<file path="config.mk">
export PLATFORM = asap7
export DESIGN_NAME = uart_xmtr
export DESIGN_NICKNAME = d
export VERILOG_FILES = /design/src/rtl/uart_xmtr.sv
export SDC_FILE = /design/constraint.sdc
export NUM_CORES = 1
export LEC_CHECK = 0
export BUFFER_PORTS_ARGS = -buffer_cell BUFx2_ASAP7_75t_R
export CAP_MARGIN = 20
export CORE_MARGIN = 1
export CORE_UTILIZATION = 51
export CORNER = WC
export CTS_BUF_LIST = BUFx4_ASAP7_75t_R
export DETAILED_ROUTE_END_ITERATION = 10
export HOLD_SLACK_MARGIN = 6.0
export PLACE_DENSITY = 0.69
export SYNTH_ARGS = -nofsm -noshare
export SYNTH_HDL_FRONTEND = slang
export SYNTH_SLANG_ARGS = --single-unit
</file>
<file path="constraint.sdc">
# times in ps, capacitances in fF
create_clock -name clock -period 870 [get_ports clock]
set_input_delay 87 -clock clock [delete_from_list [all_inputs] [get_ports clock]]
set_output_delay 87 -clock clock [all_outputs]
set_load 1 [all_outputs]
</file>
<file path="src/rtl/uart_xmtr.sv">
// rtl/uart_xmtr.sv - buffered 8N1-style UART transmitter with valid/ready byte input
module uart_xmtr #(
  parameter int CLKS_PER_BIT = 16,
  parameter int DATA_BITS    = 8,
  parameter int PARITY       = 0,
  parameter int STOP_BITS    = 1,
  parameter int FIFO_DEPTH   = 16
) (
  input  logic                          clock,
  input  logic                          reset,
  input  logic                          tx_enable,
  input  logic [DATA_BITS-1:0]          tx_data,
  input  logic                          tx_valid,
  output logic                          tx_ready,
  output logic                          uart_sout,
  output logic                          busy,
  output logic [$clog2(FIFO_DEPTH):0]   fifo_count,
  output logic                          frame_done
);

  localparam int AW = $clog2(FIFO_DEPTH);
  localparam int CW = AW + 1;
  localparam int BW = $clog2(CLKS_PER_BIT);

  localparam logic [BW-1:0] BAUD_LAST = BW'(CLKS_PER_BIT - 1);
  localparam logic [2:0]    DATA_LAST = 3'(DATA_BITS - 1);
  localparam logic [2:0]    STOP_LAST = 3'(STOP_BITS - 1);
  localparam logic [CW-1:0] FULL_CNT  = CW'(FIFO_DEPTH);

  typedef enum logic [2:0] {S_IDLE, S_START, S_DATA, S_PAR, S_STOP} state_e;

  state_e               state_q, state_d;
  logic [BW-1:0]        baud_q, baud_d;
  logic [2:0]           bit_q, bit_d;
  logic [DATA_BITS-1:0] shift_q, shift_d;
  logic                 par_q, par_d;
  logic [CW-1:0]        wr_ptr_q, wr_ptr_d;
  logic [CW-1:0]        rd_ptr_q, rd_ptr_d;
  logic [CW-1:0]        count_d;
  logic                 sout_d, busy_d, ready_d, frame_done_d;
  logic                 push, pop, can_start, wrap;
  logic [DATA_BITS-1:0] head;

  logic [DATA_BITS-1:0] mem [FIFO_DEPTH];

  assign head = mem[rd_ptr_q[AW-1:0]];

  // Next-state logic: FIFO pointers, bit timing and serial framing
  always_comb begin
    push      = tx_valid & tx_ready;
    can_start = tx_enable && (fifo_count != '0);
    wrap      = (baud_q == BAUD_LAST);
    pop       = 1'b0;
    state_d   = state_q;
    baud_d    = wrap ? '0 : baud_q + BW'(1);
    bit_d     = bit_q;
    shift_d   = shift_q;
    par_d     = par_q;

    case (state_q)
      S_IDLE: begin
        baud_d = '0;
        if (can_start) begin
          pop     = 1'b1;
          state_d = S_START;
          bit_d   = '0;
          shift_d = head;
          par_d   = (^head) ^ (PARITY == 2);
        end
      end
      S_START: begin
        if (wrap) begin
          state_d = S_DATA;
          bit_d   = '0;
        end
      end
      S_DATA: begin
        if (wrap) begin
          if (bit_q == DATA_LAST) begin
            state_d = (PARITY != 0) ? S_PAR : S_STOP;
            bit_d   = '0;
          end else begin
            bit_d   = bit_q + 3'd1;
            shift_d = shift_q >> 1;
          end
        end
      end
      S_PAR: begin
        if (wrap) begin
          state_d = S_STOP;
          bit_d   = '0;
        end
      end
      S_STOP: begin
        if (wrap) begin
          if (bit_q != STOP_LAST) begin
            bit_d = bit_q + 3'd1;
          end else if (can_start) begin
            // Back-to-back: next start bit follows the stop bit with no idle gap
            pop     = 1'b1;
            state_d = S_START;
            bit_d   = '0;
            shift_d = head;
            par_d   = (^head) ^ (PARITY == 2);
          end else begin
            state_d = S_IDLE;
          end
        end
      end
      default: state_d = S_IDLE;
    endcase

    wr_ptr_d = push ? wr_ptr_q + CW'(1) : wr_ptr_q;
    rd_ptr_d = pop  ? rd_ptr_q + CW'(1) : rd_ptr_q;
    count_d  = wr_ptr_d - rd_ptr_d;

    case (state_d)
      S_START: sout_d = 1'b0;
      S_DATA:  sout_d = shift_d[0];
      S_PAR:   sout_d = par_d;
      default: sout_d = 1'b1;
    endcase

    frame_done_d = (state_d == S_STOP) && (bit_d == STOP_LAST) && (baud_d == BAUD_LAST);
    busy_d       = (state_d != S_IDLE) || (count_d != '0);
    ready_d      = (count_d != FULL_CNT);
  end

  // State and registered outputs; reset abandons any partial frame at once
  always_ff @(posedge clock or negedge reset) begin
    if (!reset) begin
      state_q    <= S_IDLE;
      baud_q     <= '0;
      bit_q      <= '0;
      shift_q    <= '0;
      par_q      <= 1'b0;
      wr_ptr_q   <= '0;
      rd_ptr_q   <= '0;
      fifo_count <= '0;
      uart_sout  <= 1'b1;
      busy       <= 1'b0;
      tx_ready   <= 1'b0;
      frame_done <= 1'b0;
    end else begin
      state_q    <= state_d;
      baud_q     <= baud_d;
      bit_q      <= bit_d;
      shift_q    <= shift_d;
      par_q      <= par_d;
      wr_ptr_q   <= wr_ptr_d;
      rd_ptr_q   <= rd_ptr_d;
      fifo_count <= count_d;
      uart_sout  <= sout_d;
      busy       <= busy_d;
      tx_ready   <= ready_d;
      frame_done <= frame_done_d;
    end
  end

  // Byte storage; contents need no reset since pointers gate every read
  always_ff @(posedge clock) begin
    if (push) mem[wr_ptr_q[AW-1:0]] <= tx_data;
  end

endmodule
</file>
==> results of run 1 <==
-- worst max-delay path by stage --
stage               depth (start not counted)  slack, ps           startpoint             end
floorplan                                  11        153  baud_q[0]$_DFF_PN0_  busy$_DFF_PN0_
global placement                           11        123  baud_q[0]$_DFF_PN0_  busy$_DFF_PN0_
detailed placement                         11        110  baud_q[0]$_DFF_PN0_  busy$_DFF_PN0_
CTS                                        11        100  baud_q[0]$_DFF_PN0_  busy$_DFF_PN0_
global route                               11         78  baud_q[0]$_DFF_PN0_  busy$_DFF_PN0_
finish                                     11         97  baud_q[0]$_DFF_PN0_  busy$_DFF_PN0_
-- flip-flops by register name (all words and copies together) (netlist names) --
name        cells
shift_q         8
busy            1
uart_sout       1
tx_ready        1
wr_ptr_q        5
rd_ptr_q        5
baud_q          4
mem           128
bit_q           3
state_q         3
fifo_count      5
par_q           1
frame_done      1
-- layout by cell type (no fill, tap or decap), types with 8 or more instances in the layout --
master	netlist	routed
DFFASRHQNx1	38	38
OR3x1	23	23
TIEHIx1	1	38
NOR2x1	35	35
OA21x2	102	102
OA211x2	34	34
INVx1	63	62
AO22x1	12	12
XOR2x2	8	8
BUFx2	61	25
NAND2x1	131	131
AND2x2	46	46
DFFHQNx1	128	128
OR2x2	12	12
AND3x1	9	9
OR4x1	15	15
BUFx4	0	18
AO21x1	78	78
XNOR2x2	18	18
-- stage by stage --
| step | cells | cell area (um2) |
|---|---|---|
| 4_1_cts | 999 | 121 |
| 3_5_place_dp | 965 | 118 |
| 6_report | 999 | 121 |
| 3_3_place_gp | 965 | 118 |
| 2_1_floorplan | 891 | 117 |
| 5_1_grt | 999 | 121 |
-- metal layers --
metal / wire length (um) / share of wire / vias up
M2: 879 / 0.41 / 4081
M1: - / - / 2850
M5: 24 / 0.011 / 0
M7: 0 / 0 / -
M4: 135 / 0.064 / 29
M6: 0 / 0 / 0
M3: 1090 / 0.51 / 345
-- where the power goes --
part           internal (mW)  switching, mW
combinational          0.286          0.214
clock                 0.0364         0.0663
sequential             0.330         0.0639
total                  0.653          0.344
-- tightest hold or removal path, stage by stage --
cell   delay (ps)
BUFx2          19
BUFx2          26
BUFx2          58
-- final cells by class --
cell class / count / share of cell area
Inverter: 63 / 0.0228
Sequential cell: 166 / 0.426
Timing Repair Buffer: 27 / 0.0169
Clock inverter: 14 / 0.0142
Clock buffer: 18 / 0.0151
Multi-Input combinational cell: 563 / 0.464
Tie cell: 38 / 0.0137
Tap cell: 110 / 0.0264
-- logic make-up after synthesis --
family                   count (synthesis)
other                                    1
buffers and inverters                  124
adder cells (fa/ha/maj)                  4
AO/OA/AOI/OAI                          255
flip-flops                             166
XOR/XNOR                                27
AND/OR/NAND/NOR                        277
==> flow_metrics.env, run 1 <==
export IMPL_coreArea_um2=222
export IMPL_ys_flop_type="DFFHQNx1"
export IMPL_grt_max_degree=65
export IMPL_clkLatencyLatePin_ps=116
export IMPL_cts_buffer_depth=2
export IMPL_syn_to_final_growth_pct=5.21
export IMPL_synth_area_leader_cell="DFFHQNx1"
export IMPL_synthAdderAreaFrac=0.00582
export IMPL_setup_slack_ps=96.6
export IMPL_r2r_cells=11
export IMPL_routed_via_density=7.31
export IMPL_diodes=0
export IMPL_regToRegEndpoint="busy$_DFF_PN0_"
export IMPL_postCtsSetupRepairBufs=0
export IMPL_cts_hold_buffers_added=2
export IMPL_synth_xor_xnor_area_share=0.0377
export IMPL_gp_congestion=0.558
export IMPL_hold_violations=0
export IMPL_multi_input_area_um2=56.4
export IMPL_fin_crit_ps=773
export IMPL_synthTopCellsByCount="NAND2x1 (131), DFFHQNx1 (128), OA21x2 (102)"
export IMPL_synth_cells=854
export IMPL_path_max_fanout=10
export IMPL_synth_compound_area_share=0.231
export IMPL_slew_viol_final=0
export IMPL_utilization=0.546
export IMPL_die_area_um2=290
export IMPL_drive_gt1_frac=0.322
export IMPL_worstReg2RegStart="baud_q[0]$_DFF_PN0_"
export IMPL_synth_most_common_cell="NAND2x1"
export IMPL_pre_cts_ws_ps=110
export IMPL_grt_pass1_wl_mm=3.36
export IMPL_yosys_top_cells_area="DFFHQNx1 (32%), DFFASRHQNx1 (12%), NAND2x1 (9.9%), OA21x2 (9.0%), AO21x1 (5.9%)"
export IMPL_max_stage_delay_ps=125
export IMPL_ys_types=33
export IMPL_synth_area_um2=115
export IMPL_drc=0
export IMPL_fin_worst_hold_slack_ps=21.5
export IMPL_cts_root_buf="BUFx4"
export IMPL_synth_seq_area_share=0.449
export IMPL_finalClockSkew_ps=10.9
export IMPL_grt_total_usage=0.0914
export IMPL_fin_setup_tns_ps=0
export IMPL_grt_use_m2=0.219
export IMPL_avgRoutedWirePerCell_um=2.13
export IMPL_critPathSlowestCell="DFFASRHQNx1"
export IMPL_critPathTopFamily="simple AND/OR/NAND/NOR gates"
export IMPL_rsz0062_at_grt="no"
export IMPL_arrival_ps=880
export IMPL_ir_drop_mv=3.02
export IMPL_fmax_mhz=1290
export IMPL_avgSynthCellArea_um2=0.135
export IMPL_cts_tree="done"
export IMPL_htreeDepth=4
export IMPL_min_path_type="primary input to asynchronous set/reset pin"
export IMPL_synth_comb_area_leader="compound AO/OA/AOI/OAI gates"
export IMPL_worstSetupPathType="register to register"
export IMPL_pwr_density_cell_mw_per_mm2=8230
export IMPL_row_count=55
export IMPL_slew_headroom=0.115
export IMPL_grtUsagem3=0.189
export IMPL_numCtsBuffers=17
export IMPL_cp_required_ps=977
export IMPL_vias=7305
export IMPL_totalPowerFinal_uw=998
export IMPL_synthArstFlopShare=0.229
export IMPL_synth_warning_count=1
export IMPL_io_buffers=20
export IMPL_critPathLaunchType="register"
export IMPL_drt_wl_total_mm=2.13
export IMPL_period_share=0.889
export IMPL_post_cts_resized=0
export IMPL_use_m4=0.0230
export IMPL_first_global_vias=6644
export IMPL_initial_core_util=0.519
export IMPL_setup_viol=0
export IMPL_busiest_layer="M2"
export IMPL_endpoint_kind="register"
export IMPL_drv_cap=0
export IMPL_ys_ff_latch=166
export IMPL_ant_nets=0
export IMPL_initialDrtViolationCount=161
export IMPL_worst_path_buf_inv=0
export IMPL_yosys_area_share_simple=0.214
export IMPL_status="completed"
export IMPL_crit_chain="OR4x1 > OA21x2 > NOR2x2 > AND2x2 > XNOR2x2 > AND2x2 > MAJx2 > MAJx2 > FAx1 > AO21x1 > OR4x1"
export IMPL_regArea_um2=51.7
export IMPL_die_w_um=17.0
export IMPL_num_fill_cells=1160
export IMPL_dp_hpwl_mm=1.42
export IMPL_dr_pass1_iters=4
export IMPL_p_leak_nw=1230
export IMPL_final_nets=890
export IMPL_synth_top_area_share=0.324
export IMPL_cts_sinks=166
export IMPL_path_clk_slew_ps=43
export IMPL_r2r_slack_ps=97
export IMPL_pin_count=21
export IMPL_worst_pin_slew_ps=283
export IMPL_dieHeight_um=17.0
export IMPL_grt_overflow=0
(Power assumes the default switching activity.)
==> run 2, diff against run 1 <==
--- a/config.mk
+++ b/config.mk
@@ -7,13 +7,16 @@
 export LEC_CHECK = 0
 export BUFFER_PORTS_ARGS = -buffer_cell BUFx2_ASAP7_75t_R
 export CAP_MARGIN = 20
-export CORE_MARGIN = 1
-export CORE_UTILIZATION = 51
+export CELL_PAD_IN_SITES_DETAIL_PLACEMENT = 1
+export CELL_PAD_IN_SITES_GLOBAL_PLACEMENT = 2
+export CORE_MARGIN = 2.5
+export CORE_UTILIZATION = 44
 export CORNER = WC
 export CTS_BUF_LIST = BUFx4_ASAP7_75t_R
 export DETAILED_ROUTE_END_ITERATION = 10
+export GPL_ROUTABILITY_DRIVEN = 1
 export HOLD_SLACK_MARGIN = 6.0
-export PLACE_DENSITY = 0.69
+export PLACE_DENSITY_LB_ADDON = 0.1
 export SYNTH_ARGS = -nofsm -noshare
 export SYNTH_HDL_FRONTEND = slang
 export SYNTH_SLANG_ARGS = --single-unit
==> run 2 against run 1 <==
Net effect: flip-flop and latch count unchanged; register-to-register slack gained 3 ps; worst hold slack lost 5.4 ps; via count grew 0.93%; sequential power about the same; design area is 0.41% lower.
==> flow_metrics.env, run 2 (synthesis results as in run 1) <==
export IMPL_status="completed"
export IMPL_cts_hold_buffers_added=0
export IMPL_wl_m4_um=107
export IMPL_switchingPower_uw=342
export IMPL_pin_count=21
export IMPL_grt_total_usage=0.0631
export IMPL_wl_m3_mm=1.15
export IMPL_final_cell_area_um2=121
export IMPL_dr_pass1_iters=3
export IMPL_row_count=59
export IMPL_die_w_um=21.2
export IMPL_initialDrtViolationCount=98
export IMPL_pre_cts_ws_ps=108
export IMPL_htreeDepth=4
export IMPL_pwr_density_cell_mw_per_mm2=8200
export IMPL_arrival_ps=877
export IMPL_finalClockSkew_ps=9.31
export IMPL_drive_gt1_frac=0.319
export IMPL_period_share=0.885
export IMPL_ir_drop_mv=3.06
export IMPL_dieHeight_um=21.2
export IMPL_clkLatencyLatePin_ps=113
export IMPL_postCtsSetupRepairBufs=0
export IMPL_cts_sinks=166
export IMPL_post_cts_resized=0
export IMPL_p_clk_frac=0.098
export IMPL_endpoint_kind="register"
export IMPL_path_max_fanout=10
export IMPL_final_nets=887
export IMPL_fin_crit_ps=770
export IMPL_vias=7373
export IMPL_dpl_cell_area_um2=118
export IMPL_final_cell_mix="NAND2x1 (131), DFFHQNx1 (128), OA21x2 (102), AO21x1 (78), INVx1 (62)"
export IMPL_num_fill_cells=1622
export IMPL_cp_required_ps=976
export IMPL_p_comb_frac=0.501
export IMPL_worstReg2RegStart="baud_q[0]$_DFF_PN0_"
export IMPL_worstSetupPathType="register to register"
export IMPL_r2r_cells=11
export IMPL_syn_to_final_growth_pct=4.78
export IMPL_hold_violations=0
export IMPL_worst_pin_slew_ps=269
export IMPL_coreArea_um2=257
export IMPL_grt_pass1_wl_mm=3.72
export IMPL_drc=0
export IMPL_fin_setup_tns_ps=0
export IMPL_ant_nets=0
export IMPL_die_area_um2=449
export IMPL_totalPowerFinal_uw=991
export IMPL_p_int_uw=648
export IMPL_swShare=0.345
export IMPL_min_path_type="primary input to asynchronous set/reset pin"
export IMPL_io_buffers=20
export IMPL_avgRoutedWirePerCell_um=2.37
export IMPL_first_global_vias=7017
export IMPL_slew_viol_final=0
export IMPL_initial_core_util=0.448
export IMPL_setup_viol=0
export IMPL_pwr_share_seq=0.400
export IMPL_diodes=0
export IMPL_grt_max_degree=65
export IMPL_rsz0062_at_grt="no"
export IMPL_cts_root_buf="BUFx4"
export IMPL_path_clk_slew_ps=41
export IMPL_numCtsBuffers=17
export IMPL_dpl_cell_count=972
export IMPL_dp_hpwl_mm=1.61
export IMPL_routed_via_density=7.34
export IMPL_cts_tree="done"
export IMPL_drt_wl_total_mm=2.38
export IMPL_gp_congestion=0.548
export IMPL_grt_overflow=0
export IMPL_setup_slack_ps=99.6
export IMPL_largest_reg_flops=128
export IMPL_cts_buffer_depth=2
export IMPL_fmax_mhz=1300
export IMPL_p_leak_nw=1220
export IMPL_final_common_cell="NAND2x1"
export IMPL_drt_m2_wl_mm=1.08
export IMPL_crit_start="baud_q[0]$_DFF_PN0_"
export IMPL_instances_no_fill=1004
export IMPL_critPathLaunchType="register"
export IMPL_slew_headroom=0.160
export IMPL_drv_cap=0
==> run 2: cell types whose count changed in the layout (fill, tap and decap cells not counted), sizes merged <==
cell     delta
CKINVDC     -1
BUF         -4
INV         +2
==> run 2: critical path, cell delays in order (launching register included) <==
cell	delay [ps]
DFFASRHQNx1	126
OR4x1	97
OA21x2	55
NOR2x2	23
AND2x2	58
XNOR2x2	69
AND2x2	38
MAJx2	43
MAJx2	45
FAx1	102
AO21x1	48
OR4x1	57
==> run 2: area by class of cell <==
| type | count | area [um2] | share of cell area |
|---|---|---|---|
| tie | 38 | 1.66 | 0.0138 |
| sequential | 166 | 51.7 | 0.428 |
| inverter | 63 | 2.77 | 0.0229 |
| multi-input combinational | 563 | 56.4 | 0.466 |
| clock inverter | 15 | 1.34 | 0.0111 |
| tap | 118 | 3.44 | 0.0285 |
| timing repair buffer | 24 | 1.81 | 0.0150 |
| clock buffer | 17 | 1.74 | 0.0144 |
==> run 2: per-layer routing <==
| metal | share of wire | global-route usage |
|---|---|---|
| M7 | 0 | 0 |
| M6 | 0 | 0 |
| M5 | 0.016 | 0.0130 |
| M4 | 0.045 | 0.0119 |
| M3 | 0.49 | 0.127 |
| M2 | 0.45 | 0.153 |
==> run 2: worst paths after layout <==
path                                           to  slack [ps]
min in group clock            mem[2][5]$_DFFE_PP_          40
hold reg to reg            shift_q[3]$_DFFE_PN0P_          76
setup / recovery                   busy$_DFF_PN0_         100
setup reg to reg                   busy$_DFF_PN0_         100
max in group asynchronous     uart_sout$_DFF_PN1_         723
hold / removal               frame_done$_DFF_PN0_          16
==> run 2: metrics by stage <==
step / hold slack [ps] / util
global route: 15.0 / 0.470
detailed placement: 79.2 / 0.458
finish: 16.1 / 0.470
floorplan: 44.2 / -
global placement: 79.4 / 0.458
CTS: 20.1 / 0.470
==> run 2: power by group through the flow <==
stage	Sequential, mW	Combinational (mW)	Clock (mW)
3_5_place_dp	0.405	0.498	0
2_1_floorplan	0.390	0.458	0
3_3_place_gp	0.403	0.493	0
6_report	0.397	0.497	0.0977
4_1_cts	0.398	0.500	0.0994
5_1_grt	0.403	0.523	0.104
==> run 3, diff against run 2 <==
--- a/config.mk
+++ b/config.mk
@@ -17,6 +17,7 @@
 export GPL_ROUTABILITY_DRIVEN = 1
 export HOLD_SLACK_MARGIN = 6.0
 export PLACE_DENSITY_LB_ADDON = 0.1
+export RECOVER_POWER = 100
 export SYNTH_ARGS = -nofsm -noshare
 export SYNTH_HDL_FRONTEND = slang
 export SYNTH_SLANG_ARGS = --single-unit
==> run 3 against run 2 <==
Net effect: via count up 0.12%; wire length is essentially flat; flip-flop and latch count did not move; sequential share of layout area about the same; clock skew barely moved; cell count stayed put; power hardly changed; die area unchanged; sequential power hardly changed; critical path type unchanged; largest cell class unchanged.
==> flow_metrics.env, run 3 (synthesis results as in run 1) <==
export IMPL_endpoint_kind="register"
export IMPL_period_share=0.887
export IMPL_initial_core_util=0.448
export IMPL_initialDrtViolationCount=100
export IMPL_htreeDepth=4
export IMPL_io_buffers=20
export IMPL_die_w_um=21.2
export IMPL_largest_reg_flops=128
export IMPL_p_int_uw=648
export IMPL_avgRoutedWirePerCell_um=2.37
export IMPL_cts_sinks=166
export IMPL_cp_required_ps=976
export IMPL_crit_start="baud_q[0]$_DFF_PN0_"
export IMPL_final_common_cell="NAND2x1"
export IMPL_worstReg2RegStart="baud_q[0]$_DFF_PN0_"
export IMPL_row_count=59
export IMPL_slew_viol_final=0
export IMPL_drive_gt1_frac=0.317
export IMPL_dieHeight_um=21.2
export IMPL_drt_wl_total_mm=2.38
export IMPL_gp_congestion=0.548
export IMPL_dr_pass1_iters=3
export IMPL_cts_buffer_depth=2
export IMPL_switchingPower_uw=342
export IMPL_pre_cts_ws_ps=108
export IMPL_swShare=0.345
export IMPL_busiest_layer="M2"
export IMPL_post_cts_resized=0
export IMPL_setup_slack_ps=98.7
export IMPL_fin_setup_tns_ps=0
export IMPL_arrival_ps=878
export IMPL_regToRegEndpoint="busy$_DFF_PN0_"
export IMPL_fin_worst_hold_slack_ps=16.8
export IMPL_drv_cap=0
export IMPL_rsz0062_at_grt="no"
export IMPL_setup_viol=0
export IMPL_critPathLaunchType="register"
export IMPL_regArea_um2=51.7
export IMPL_cts_hold_buffers_added=0
export IMPL_p_leak_nw=1220
export IMPL_numCtsBuffers=17
export IMPL_final_nets=887
export IMPL_ir_drop_mv=3.06
export IMPL_min_path_type="primary input to asynchronous set/reset pin"
export IMPL_coreArea_um2=257
export IMPL_grt_max_degree=65
export IMPL_crit_path_end="busy$_DFF_PN0_"
export IMPL_diodes=0
export IMPL_slew_headroom=0.156
export IMPL_r2r_cells=11
export IMPL_grt_overflow=0
export IMPL_num_fill_cells=1624
export IMPL_grt_pass1_wl_mm=3.72
export IMPL_drc=0
export IMPL_fmax_mhz=1300
export IMPL_use_m4=0.0119
export IMPL_p_clk_frac=0.098
export IMPL_hold_violations=0
export IMPL_p_comb_frac=0.501
export IMPL_worst_pin_slew_ps=270
export IMPL_clkLatencyLatePin_ps=113
export IMPL_final_cell_mix="NAND2x1 (132), DFFHQNx1 (128), OA21x2 (102), AO21x1 (78), INVx1 (62)"
export IMPL_grtUsagem3=0.127
export IMPL_finalClockSkew_ps=9.33
export IMPL_path_clk_slew_ps=41
export IMPL_worstSetupPathType="register to register"
export IMPL_cts_tree="done"
export IMPL_r2r_slack_ps=99
export IMPL_totalPowerFinal_uw=991
export IMPL_multi_input_area_um2=56.2
export IMPL_pin_count=21
export IMPL_status="completed"
export IMPL_syn_to_final_growth_pct=4.66
export IMPL_vias=7382
export IMPL_first_global_vias=7017
export IMPL_routed_via_density=7.35
export IMPL_path_max_fanout=10
export IMPL_ant_nets=0
export IMPL_postCtsSetupRepairBufs=0
export IMPL_die_area_um2=449
export IMPL_pwr_density_cell_mw_per_mm2=8210
export IMPL_grt_total_usage=0.0631
export IMPL_grt_use_m2=0.153
export IMPL_fin_crit_ps=771
export IMPL_pwr_share_seq=0.400
export IMPL_cts_root_buf="BUFx4"
export IMPL_dp_hpwl_mm=1.61
run 3: cell types whose count changed in the layout (fill, tap and decap cells not counted):
cell | previous run | this run
NAND2x2 | 1 | 0
BUFx3 | 1 | 0
NOR2x2 | 1 | 0
NAND2x1 | 131 | 132
NOR2x1 | 35 | 36
BUFx2 | 22 | 23
run 3: worst min-delay path by stage:
stage                             start                   end
floorplan                         reset   uart_sout$_DFF_PN1_
global placement    mem[3][4]$_DFFE_PP_   mem[3][4]$_DFFE_PP_
detailed placement  mem[3][4]$_DFFE_PP_   mem[3][4]$_DFFE_PP_
CTS                               reset  frame_done$_DFF_PN0_
global route                      reset    bit_q[1]$_DFF_PN0_
finish                            reset    bit_q[1]$_DFF_PN0_
run 3: critical path: stages, from the launching register on:
cell and delay [ps]:
DFFASRHQNx1 126, OR4x1 98, OA21x2 51, NOR2x1 25
AND2x2 59, XNOR2x2 69, AND2x2 38, MAJx2 43
MAJx2 45, FAx1 102, AO21x1 48, OR4x1 57
run 3: cell type report:
cell class | count | area share
tie | 38 | 0.0138
multi-input combinational | 563 | 0.466
clock buffer | 17 | 0.0144
clock inverter | 15 | 0.0111
tap | 118 | 0.0285
inverter | 63 | 0.0229
sequential | 166 | 0.429
timing repair buffer | 24 | 0.0149
run 3: power by group through the flow:
stage,sequential (mW),combinational [mW],clock [mW]
after global placement,0.403,0.493,0
final,0.397,0.497,0.0976
after CTS,0.398,0.500,0.0994
after global routing,0.403,0.523,0.104
after detailed placement,0.405,0.498,0
after floorplan,0.390,0.458,0
run 3: stage by stage:
step	utilization	std cells	instance area, um2
after global placement	0.458	972	118
after CTS	0.470	1004	121
after floorplan	-	891	117
final	0.469	1004	121
after detailed placement	0.458	972	118
after global routing	0.469	1004	121
run 3: per-layer routing:
layer,part of all wire,vias up,wire [um]
M3,0.49,219,1160
M5,0.016,0,39
M4,0.045,39,107
M2,0.45,4280,1080
M1,-,2844,-
M6,0,0,0
M7,0,-,0
